==> src/rtl/wb_cmd_master.sv <==
// Wishbone classic initiator: one valid/ready command becomes one bus read or write,
// answered on a valid/ready response port; a watchdog aborts cycles a slave never answers.
module wb_cmd_master #(
  parameter int unsigned ADDR_W  = 32,
  parameter int unsigned DATA_W  = 32,
  parameter int unsigned TIMEOUT = 200
) (
  input  logic                clk,
  input  logic                rst,
  input  logic                cmd_valid,
  output logic                cmd_ready,
  input  logic                cmd_we,
  input  logic [ADDR_W-1:0]   cmd_adr,
  input  logic [DATA_W-1:0]   cmd_dat,
  input  logic [DATA_W/8-1:0] cmd_sel,
  output logic                rsp_valid,
  input  logic                rsp_ready,
  output logic [DATA_W-1:0]   rsp_dat,
  output logic                rsp_err,
  output logic                rsp_to,
  output logic                wbm_cyc_o,
  output logic                wbm_stb_o,
  output logic                wbm_we_o,
  output logic [ADDR_W-1:0]   wbm_adr_o,
  output logic [DATA_W-1:0]   wbm_dat_o,
  output logic [DATA_W/8-1:0] wbm_sel_o,
  input  logic [DATA_W-1:0]   wbm_dat_i,
  input  logic                wbm_ack_i,
  input  logic                wbm_err_i
);

  localparam int unsigned SEL_W = DATA_W / 8;
  localparam logic [7:0] TO_LIMIT = 8'(TIMEOUT);

  typedef enum logic [1:0] {
    IDLE,
    BUS,
    RESP
  } state_e;

  state_e              state_q, state_d;
  logic                cyc_q, cyc_d;
  logic                stb_q, stb_d;
  logic                we_q, we_d;
  logic [ADDR_W-1:0]   adr_q, adr_d;
  logic [DATA_W-1:0]   dat_q, dat_d;
  logic [SEL_W-1:0]    sel_q, sel_d;
  logic [DATA_W-1:0]   rsp_dat_q, rsp_dat_d;
  logic                rsp_err_q, rsp_err_d;
  logic                rsp_to_q, rsp_to_d;
  logic [7:0]          wd_q, wd_d;

  assign cmd_ready = (state_q == IDLE);
  assign rsp_valid = (state_q == RESP);

  assign wbm_cyc_o = cyc_q;
  assign wbm_stb_o = stb_q;
  assign wbm_we_o  = we_q;
  assign wbm_adr_o = adr_q;
  assign wbm_dat_o = dat_q;
  assign wbm_sel_o = sel_q;
  assign rsp_dat   = rsp_dat_q;
  assign rsp_err   = rsp_err_q;
  assign rsp_to    = rsp_to_q;

  always_comb begin
    state_d   = state_q;
    cyc_d     = cyc_q;
    stb_d     = stb_q;
    we_d      = we_q;
    adr_d     = adr_q;
    dat_d     = dat_q;
    sel_d     = sel_q;
    rsp_dat_d = rsp_dat_q;
    rsp_err_d = rsp_err_q;
    rsp_to_d  = rsp_to_q;
    wd_d      = wd_q;
    case (state_q)
      IDLE: begin
        if (cmd_valid) begin
          we_d    = cmd_we;
          adr_d   = cmd_adr;
          dat_d   = cmd_dat;
          sel_d   = cmd_sel;
          cyc_d   = 1'b1;
          stb_d   = 1'b1;
          wd_d    = '0;
          state_d = BUS;
        end
      end
      BUS: begin
        // err takes priority over a simultaneous ack
        if (wbm_err_i) begin
          cyc_d     = 1'b0;
          stb_d     = 1'b0;
          rsp_dat_d = '0;
          rsp_err_d = 1'b1;
          rsp_to_d  = 1'b0;
          state_d   = RESP;
        end else if (wbm_ack_i) begin
          cyc_d     = 1'b0;
          stb_d     = 1'b0;
          rsp_dat_d = we_q ? '0 : wbm_dat_i;
          rsp_err_d = 1'b0;
          rsp_to_d  = 1'b0;
          state_d   = RESP;
        end else if (wd_q + 8'd1 == TO_LIMIT) begin
          cyc_d     = 1'b0;
          stb_d     = 1'b0;
          rsp_dat_d = '0;
          rsp_err_d = 1'b1;
          rsp_to_d  = 1'b1;
          state_d   = RESP;
        end else begin
          wd_d = wd_q + 8'd1;
        end
      end
      RESP: begin
        if (rsp_ready) state_d = IDLE;
      end
      default: state_d = IDLE;
    endcase
  end

  always_ff @(posedge clk or negedge rst) begin
    if (!rst) begin
      state_q   <= IDLE;
      cyc_q     <= 1'b0;
      stb_q     <= 1'b0;
      we_q      <= 1'b0;
      adr_q     <= '0;
      dat_q     <= '0;
      sel_q     <= '0;
      rsp_dat_q <= '0;
      rsp_err_q <= 1'b0;
      rsp_to_q  <= 1'b0;
      wd_q      <= '0;
    end else begin
      state_q   <= state_d;
      cyc_q     <= cyc_d;
      stb_q     <= stb_d;
      we_q      <= we_d;
      adr_q     <= adr_d;
      dat_q     <= dat_d;
      sel_q     <= sel_d;
      rsp_dat_q <= rsp_dat_d;
      rsp_err_q <= rsp_err_d;
      rsp_to_q  <= rsp_to_d;
      wd_q      <= wd_d;
    end
  end

endmodule
==> config.mk <==
export PLATFORM = asap7
export DESIGN_NAME = wb_cmd_master
export DESIGN_NICKNAME = d
export VERILOG_FILES = /design/src/rtl/wb_cmd_master.sv
export SDC_FILE = /design/constraint.sdc
export NUM_CORES = 1
export LEC_CHECK = 0
export BUFFER_PORTS_ARGS = -buffer_cell BUFx2_ASAP7_75t_R
export CORE_ASPECT_RATIO = 2
export CORE_MARGIN = 1
export CORE_UTILIZATION = 51
export CORNER = BC
export CTS_CLUSTER_DIAMETER = 5
export DETAILED_ROUTE_END_ITERATION = 10
export GPL_TIMING_DRIVEN = 0
export PLACE_DENSITY = 0.82
export SLEW_MARGIN = 40
export SYNTH_ARGS = -nofsm -noshare
export SYNTH_HDL_FRONTEND = slang
export SYNTH_SLANG_ARGS = --single-unit
export TNS_END_PERCENT = 100
==> constraint.sdc <==
# times in ps, capacitances in fF
create_clock -name clk -period 230 [get_ports clk]
set_clock_uncertainty 5 [all_clocks]
set_input_delay 23 -clock clk [delete_from_list [all_inputs] [get_ports clk]]
set_output_delay 23 -clock clk [all_outputs]
set_load 1 [all_outputs]
-- After elaboration in Yosys (flattened, before gate mapping)
Cells that the tools add are included.
- add/sub/neg operators: 1
- eq/ne operators: 9
- mux-type cells: 24
- reduce and logical (&&, ||, !) cells: 8
- operators by type and width (operator ; count):
    32-bit two-way mux ; 4
    8-bit two-way mux ; 4
    8-bit case mux with 2 select lines ; 1
    2-bit two-way mux ; 5
    8-bit by 1-bit adder with 8-bit output, second input constant ; 1
    8-bit == test, second input constant ; 1
    1-bit two-way mux ; 8
    2-bit != test, second input constant ; 4
    2-bit case mux with 3 select lines ; 1
    3-bit AND reduction ; 2
    5-bit AND reduction ; 1
    4-bit != test, second input constant ; 1
    2-bit AND reduction ; 2
    3-bit nonzero test ; 1
    2-bit by 1-bit == test with 1-bit output, second input constant ; 1
    2-bit == test, second input constant ; 1
    2-bit logical NOT ; 1
    2-bit by 1-bit != test with 1-bit output, second input constant ; 1
    1-bit case mux with 2 select lines ; 1
    2-bit nonzero test ; 1
- bits in registers: 114
- bits of input ports: 107
- output and inout bits: 107
- word-level logic and storage cells: 52

-- Depth between registers and ports, before layout
Gate-level depths: netlist (run 1).
- depth in word-level cells: 6
- depth in mapped cells: 6
- depth with buffers taken out: 5

-- Worst setup path before layout (run 1)
Ideal clock, no wire load.
- kind: register -> register
- from: register wd_q[0]
- to: register wd_q[6]
- library setup time: 14.7 ps
- arrival time: 187.8 ps
- data required time: 210.3 ps
- path slack: 22.5 ps
- stages on the path, launching flop included: 7
- buffers on the path: 1
- clock period less this slack: 207.5 ps
- cell sequence: DFFASRHQNx1 -> BUFx6f -> OR3x1 -> OR5x2 -> NAND3x2 -> AO32x1 -> OA21x2
- longest elaborated chain between the ends: 5
- elaborated cells on any way between the ends: 8
- those cells by class: add/sub: 1; eq/ne: 2; mux: 4; reduce/logical: 1
- ends and longest elaborated chain (what ; RTL line ; source):
    start: declaration ; 51 ; logic [7:0] wd_q, wd_d;
    start signal: assignment ; 149 ; wd_q <= wd_d;
    8-bit by 1-bit adder with 8-bit output (*) ; 107, 115 ;
    branches (longest 4 deep; another with 8-bit == test) ; -- ;
Mark *: on every way between the ends. The select of a mux whose other input is x is not followed.
A chain may end at the register's enable or synchronous reset.

-- Final worst setup path (run 1)
- from: register wd_q[0]
- to: register rsp_dat_q[21] (netlist: rsp_dat[21])
- longest elaborated chain between the ends: 4
- ends and longest elaborated chain (what ; RTL line ; source):
    8-bit by 1-bit adder with 8-bit output ; 107 ; end else if (wd_q + 8'd1 == TO_LIMIT) begin
    8-bit == test ; 107 ;
    3-bit nonzero test (no line) ; -- ;
    2-bit AND reduction (no line) ; -- ;
    end signal: assignment ; 146 ; rsp_dat_q <= rsp_dat_d;
    end: declaration ; 48 ; logic [DATA_W-1:0] rsp_dat_q, rsp_dat_d;
Every way passes these cells.

==> results of run 1 <==
-- cells in the mapped netlist (all sizes together), types with 4 or more instances --
cell type  count
OA21           5
DFFASRHQN    114
NAND2          6
OAI21          8
AO22          32
INV          112
OR3            4
AND2          71
AO32           5
AO21          73
BUF           26
-- layer usage --
metal  wire (um)  vias to the layer above
M4           280                      114
M6             0                        0
M1             -                     2553
M7             0                        -
M2           612                     3585
M3          1112                      622
M5           100                        0
-- through the flow --
stage	hold WS (ps)	total power, mW
final	2.862	3.953
after floorplan	1.097	2.290
after detailed placement	27.90	2.845
after global routing	1.092	4.068
after global placement	31.43	2.822
after CTS	-18.52	3.884
-- worst register-to-register path: cells and delay by family, from the launching register on --
family	cells	stage delay (ps)
flops	1	42
simple gates	2	68
compound gates	2	52
buf+inv	3	53
-- cells by family after synthesis --
kind of cell,count (synthesis)
and+or+nand+nor,94
other,1
DFF,114
buffers and inverters,138
AOI/OAI and AO/OA,125
-- cell usage in the layout, fill, tap and decap left out, drive strengths merged --
| cell type | count |
|---|---|
| TIEHI | 114 |
| AO32 | 5 |
| NAND2 | 6 |
| OA21 | 5 |
| AND4 | 3 |
| AO21 | 73 |
| DFFASRHQN | 114 |
| OAI22 | 1 |
| OR5 | 1 |
| AO22 | 32 |
| OR4 | 2 |
| AND3 | 3 |
| BUF | 516 |
| INV | 115 |
| OAI21 | 8 |
| NAND3 | 1 |
| NOR2 | 3 |
| AOI22 | 1 |
| AND2 | 71 |
| OR3 | 4 |
-- worst max-delay path by stage --
| stage | from | to | cells past startpoint |
|---|---|---|---|
| after global placement | wd_q[0] | wd_q[6] | 6 |
| after floorplan | wd_q[0] | wd_q[6] | 6 |
| final | wd_q[0] | rsp_dat[21] | 7 |
| after detailed placement | wd_q[1] | wd_q[4] | 5 |
| after global routing | wd_q[0] | rsp_dat[21] | 7 |
| after CTS | wd_q[1] | rsp_dat[30] | 6 |
-- power breakdown --
group / total (mW) / internal (mW) / leakage (nW) / switching [mW]
sequential: 1.31 / 1.19 / 12.6 / 0.122
combinational: 1.77 / 0.944 / 41.8 / 0.825
clock: 0.874 / 0.578 / 4.63 / 0.296
-- sequential cells by signal, indices dropped and copies added, names as in the netlist --
signal and count:
rsp_dat 32, wbm_adr_o 32, wbm_dat_o 32, wd_q 8, wbm_sel_o 4, state_q 2, rsp_err 1, rsp_to 1
wbm_stb_o 1, wbm_we_o 1
-- what timing repair did --
| item | CTS | global route |
|---|---|---|
| endpoints found under the hold margin | 153 | 29 |
| hold buffers | 192 | 55 |
| setup buffers | 0 | 2 |
| resized for setup | 0 | 1 |
| setup endpoints to repair | 0 | 2 |
-- final cells by class --
type                            count  area (sq um)
Buffer                             26         2.187
Clock buffer                       26         4.811
Clock inverter                      3        0.2187
Fill cell                         509         19.84
Inverter                          112         4.913
Multi-Input combinational cell    219         21.94
Sequential cell                   114         43.22
Tap cell                          124         3.616
Tie cell                          114         4.986
Timing Repair Buffer              464         34.38
==> run summary, run 1 <==
The run finished with clean final reports. The tools report the placer's final routability congestion estimate as 0.5564. The maximum number of pins on one net before global-route repair is 50, and the clock-pin slew reported for the worst setup and hold paths after clock tree synthesis is 11 ps. The worst setup path is launched from a register. The smallest clock period supported by the final layout is computed as 226.4 ps.

The type of the worst setup path was register to register. Setup slack of the most critical reg-to-reg path: 4 ps. The largest individual stage delay along the critical path comes from the cell OR5x2. In the global route stage, M2 resource usage came out at 24.45%. Final-layout setup total negative slack: 0 ps. Share of Yosys cell area claimed by the top area cell type: 59.78%. The count of nets left with antenna violations once routing finished came out at 0. The first routing iteration left 132 violations. The critical path goes through BUFx6f, OR3x1, OR5x2, AO21x2, BUFx6f, AO22x2, BUFx2. The total of warnings raised by yosys came out at 1.

The static power due to leakage is 59.02 nW, and the power density over the cells is 32870 nW/um^2. The post-route netlist has 58.35% of its cells at a drive strength greater than 1. The cell total after placement is 924, and the H-tree depth reported by CTS is 4. The count of pins over their slew limit is 0.

In this run the most critical hold path is launched from cmd_valid. The die is 18.84 um tall. The share of the Yosys chip area taken by registers is 59.78%. The core region is 140.1 sq um. The die covers 196.2 sq um. The cell area after synthesis came out at 72.29 sq um. The biggest area contributor in the post-synthesis netlist is DFFASRHQNx1. In the global route stage, M4 resource usage came out at 5.426%. Upper clock frequency limit: 4417 MHz. The aggregate routed wire length was 2106 um.

For the required time at the worst-slack endpoint, the log shows 280 ps. Among cell families on the critical path, the largest total delay comes from simple AND/OR/NAND/NOR gates. Headroom to the max-slew limit came out at 73.71%.

The most used flip-flop cell after synthesis is DFFASRHQNx1. Across the run, the number of max-cap violations was 0. Summing the areas of all compound-gate instances in the mapped netlist gives 18.43% of the synthesized area.

The worst-path maximum fanout came out at 10. The final hold violation count was 0. IR analysis of the VDD net gives a maximum drop of 11.25 mV. Buffers inserted during clock tree synthesis total 17. The path class of the tightest hold or removal check is primary input to register.

The logs give 1202 for the number of cells in the finished layout apart from fillers and 472 for the gate count after technology mapping. The area of all placed cells without fillers was 120.3 sq um. The clock net in this run drives a total of 114 sinks.

The floorplan step set the die width to 10.42 um. The first TritonRoute pass finished after 4 iterations. The worst setup path is captured at a register. For the pin with the worst max-slew slack, the measured transition is 84.11 ps.

The floorplan has 62 rows. For this run, the post-layout net count is 1175. The number of antenna diodes in the final layout is 0. After detailed routing, the number of remaining DRC violations is 0. Clock latency on the worst-skew pair, taken at its later pin, is 60 ps. Setup repair after global routing left no endpoint under its margin. By area the synthesized netlist is led by DFFASRHQNx1 60%, AND2x2 8.6%, AO21x1 8.6%.

The fraction of synthesis flops using an asynchronous set or reset pin works out to 100.0%. The worst hold path was traced through 4 stages. Cells fill 85.84% of the core in the end.

During placement, the flow inserted port buffers numbering 213. In this run the critical register-to-register path is launched from wd_q[0]. The worst slack at placement is 13.46 ps, and the average via count per standard cell is 5.719.

The layer flagged by global routing as most heavily used is M3. The clock passes through at most 2 buffers. For the via count of the first global-routing pass, the log shows 6423.

The combinational family with the most area after synthesis was compound AO/OA/AOI/OAI gates. The area growth from synthesis to layout is 66.38%. In this run the clock root is driven by a BUFx4. In this run the cell area measured after placement is 97.04 sq um. Setup violations remaining at the end of the flow were counted as 0. After detailed routing, the average wire length per cell comes to 1.752 um. The longest individual stage delay on the worst path is 46 ps. The I/O pin count came out at 214.

The wire length of the first global-routing pass came out at 3137 um. For this run the aggregate overflow at the end of global routing stands at 0. The worst register-to-register path has a depth of 7. For this configuration, the core starts out at a cell density of 51.59%.

The share of synthesized cell area in full adder, half adder and majority cells is 0%. The post-synthesis sequential element count works out to 114. The worst path buffer plus inverter count is 3, and the synthesized area divided by synthesized cell count is 0.1532 sq um.

By instance count, the cell type seen most on the critical path is BUFx6f. The run gives 3.599 ps as the worst path setup slack after routing. The count of distinct cell types in the synthesized netlist is 25. The capture instance of the worst register-to-register path was rsp_dat[21]. For this run, the total global-route usage over all layers was measured as 12.45%.

Of the total synthesized cell area, the portion taken by AND, OR, NAND and NOR gates is 11.92%. Of the total synthesized cell area, the portion taken by XOR and XNOR cells is 0%. Global routing consumed, on the M3 layer, 26.02% of the routing resources. TritonCTS built the clock tree. The endpoint of the worst hold path is wbm_dat_o[28]. The arrival time reported for the critical path endpoint came out at 276 ps. Detailed placement finished with a half-perimeter wire length of 1229 um. The detailed-route via count is 6874. Dividing the final minimum period by the clock period gives 98.44%.
(Power assumes the default switching activity.)
==> run 2, diff against run 1 <==
Settings changed: CORE_UTILIZATION 51 to 30, PLACE_DENSITY 0.82 to unset, SLEW_MARGIN 40 to 10.
==> run 2 against run 1 <==
Effect of this change: final area up 3.5%; sequential power about the same; hold slack better by 0.54 ps; critical endpoint is now rsp_dat[10]; cell count is 3.9% higher; non-clock buffer count rose by 5; critical path type unchanged; register-to-register slack about the same; critical path depth stayed put; wire length is 6.2% lower; clock power increased by 42%; first-iteration DRC count fell by 24%; global-route usage is 4.8 points lower; sequential cell count unchanged.
==> run summary, run 2 (synthesis results as in run 1) <==
The power density over the cells came out at 34550 nW/um^2. The largest individual stage delay along the critical path comes from the cell OR5x2. Routability-driven placement finished with a final weighted congestion of 0.5284. The arrival time reported for the critical path endpoint was 272 ps; the detailed-routing iteration count for the pre-antenna-repair pass was 3.

The kind of cell with the highest combined delay along the critical path is simple AND/OR/NAND/NOR gates. Global routing used 16.99% of the available M2 tracks. The die covers 310.8 sq um. The run gives 13.96% as the M3 global-route usage. Compared with the post-synthesis result, the final layout area differs by 72.21%. For this block, the initial DRC count from the detailed router was 100. Clock-pin slew was measured on the worst setup and hold paths at 11 ps. Pin placement for this block handled 214 I/O pins.

Summing over every cut layer, the via total after detailed routing is 6648. At the later pin of the worst-skew pair, clock insertion delay measures 60 ps. For this design the static power due to leakage is 62.47 nW. In the final layout, the multi-input gates occupy 22.03 sq um.

In this design, the critical path's most frequently occurring cell is BUFx6f. After detailed routing, the number of remaining DRC violations is 0. The path class of the tightest hold or removal check is primary input to register.

The library cell used most frequently in the layout, excluding fill and tap cells, is BUFx2. In this run the most used layer during global routing was M2. The longest clock path from root to sink contains 2 buffers. Timing would allow up to 4429 MHz. The tools report the placeable core region as 238.6 sq um. For the required time at the worst-slack endpoint, the log shows 276 ps. CTS placed an instance of BUFx8 at the clock tree root.

The count of endpoints failing setup in the final report is 0, and the longest individual stage delay on the worst path is 48 ps. The width of the die is 12.98 um, and the number of sinks on the clock net is 114. The total global routing overflow was 0. The aggregate routed wire length is 1975 um. The tools report the maximum number of pins on one net before global-route repair as 34.

The floorplan has 81 rows. The worst setup path is of the register to register kind. Setup repair after global routing left no endpoint under its margin. Startpoint class of the critical path: a register.

The worst path buffer plus inverter count was 3; the die height was 23.95 um. Leaving out fill and tap cells, the most frequent cells in the layout are 483 x BUFx2, 114 x DFFASRHQNx1, 114 x TIEHIx1, 111 x INVx1, 72 x AO21x1. The via count of the first global-routing pass was 6313.

The logs give 43.22 sq um for the register cell area after layout and 0 ps for the final-layout setup total negative slack. For this run, global-route usage on M4 was measured as 4.347%. After detailed routing, the average wire length per cell comes to 1.581 um. Before CTS, the worst setup slack after placement is 13.46 ps. Counting the buffers created by CTS gives 17. The number of antenna diodes in the final layout is 0. Source of the critical timing path: wd_q[0].

The worst-path maximum fanout was 10; the transition at the pin with the smallest max-transition slack was 76.08 ps. The signal on the critical path passes through BUFx6f, OR3x1, OR5x2, AO21x2, BUFx6f, AO22x2, BUFx2. The H-tree was split into 4 levels. TritonCTS built the clock tree. The starting utilization of the core area was 30.30%. The number of buffers inserted by port buffering came out at 213. Using the TritonRoute via totals, the vias-per-cell ratio works out to 5.323. Global routing used 7.605% of the available tracks across all layers.

The sum of net half-perimeters after detailed placement was 1343 um; the shortest period the worst path allows was 225.8 ps. The run gives 124.5 sq um as the area of all placed cells without fillers. The total of fill cells in the finished design is 1168. The total cell area at the placement stage was 98.46 sq um. After layout, the worst path uses 98.16% of the clock period. In this run the most critical hold path is launched from cmd_valid. The worst register-to-register path begins at wd_q[0]. Count of pins over their slew limit: 0. Total of max-cap violations: 0. Wire length of the first global-routing pass: 3059 um. Setup slack on the critical path of the routed design comes to 4.225 ps. Measured against its own limit, the worst slew margin works out to 76.23%.

For the final hold violation count, the log shows 0. Fraction of final layout cells with drive strength greater than 1: 58.60%. The worst setup path is captured at a register.

The tools report the residual antenna-violating net count after detailed routing as 0. The flow ran to the end, and the final reports show no timing, DRC or antenna violations. The worst-case IR drop observed on VDD is 15.79 mV.

At the end of the flow, the number of nets in the layout was 1181.
## run 2: cell types whose count changed in the layout (fill, tap and decap cells not counted), sizes merged
| cell | previous run | this run |
|---|---|---|
| AO21 | 73 | 74 |
| INV | 115 | 118 |
| BUF | 516 | 521 |
## run 2: repair_timing
action / 4_1_cts / 5_1_grt
setup endpoints to repair: 0 / 30
resized for setup: 0 / 2
hold buffers: 201 / 45
endpoints found under the hold margin: 154 / 24
setup buffers: 0 / 6
## run 2: per-stage QoR
step	total power, mW	utilization [%]	std cells	hold slack [ps]
CTS	4.274	50.51	1196	-16.00
global route	4.458	52.18	1249	3.605
detailed placement	2.860	41.27	963	22.56
global placement	2.849	40.86	960	31.46
finish	4.301	52.18	1249	3.399
floorplan	2.290	-	585	1.097
## run 2: final cells by class
class,count,area share [%]
Inverter,112,3.947
Clock buffer,26,5.563
Clock inverter,6,0.3631
Sequential cell,114,34.72
Multi-Input combinational cell,220,17.70
Tie cell,114,4.006
Buffer,26,1.757
Timing Repair Buffer,469,28.16
Tap cell,162,3.795
## run 2: worst paths after layout
kind	cells past startpoint	slack, ps	endpoint
min	4	3	wbm_dat_o[23]
max	7	4	rsp_dat[10]
max reg2reg	7	4	rsp_dat[10]
min in group asynchronous	5	13	rsp_dat[19]
max in group asynchronous	8	122	wbm_adr_o[4]
min reg2reg	1	35	wd_q[7]
## run 2: layer usage
layer,routed length (um),up-vias,share of wire [%]
M7,0,-,0
M6,0,0,0
M5,63,0,3.2
M4,303,67,15
M3,882,454,45
M2,726,3557,37
M1,-,2570,-
## run 2: tightest hold or removal path, cell delays in order
cell,delay (ps)
BUFx2,11
NAND2x1,7
BUFx2,20
AO21x1,17
## run 2: report_power, final
part	internal (mW)	switching, mW
Clock	0.866	0.370
Sequential	1.19	0.113
Combinational	0.959	0.804
Total	3.01	1.29
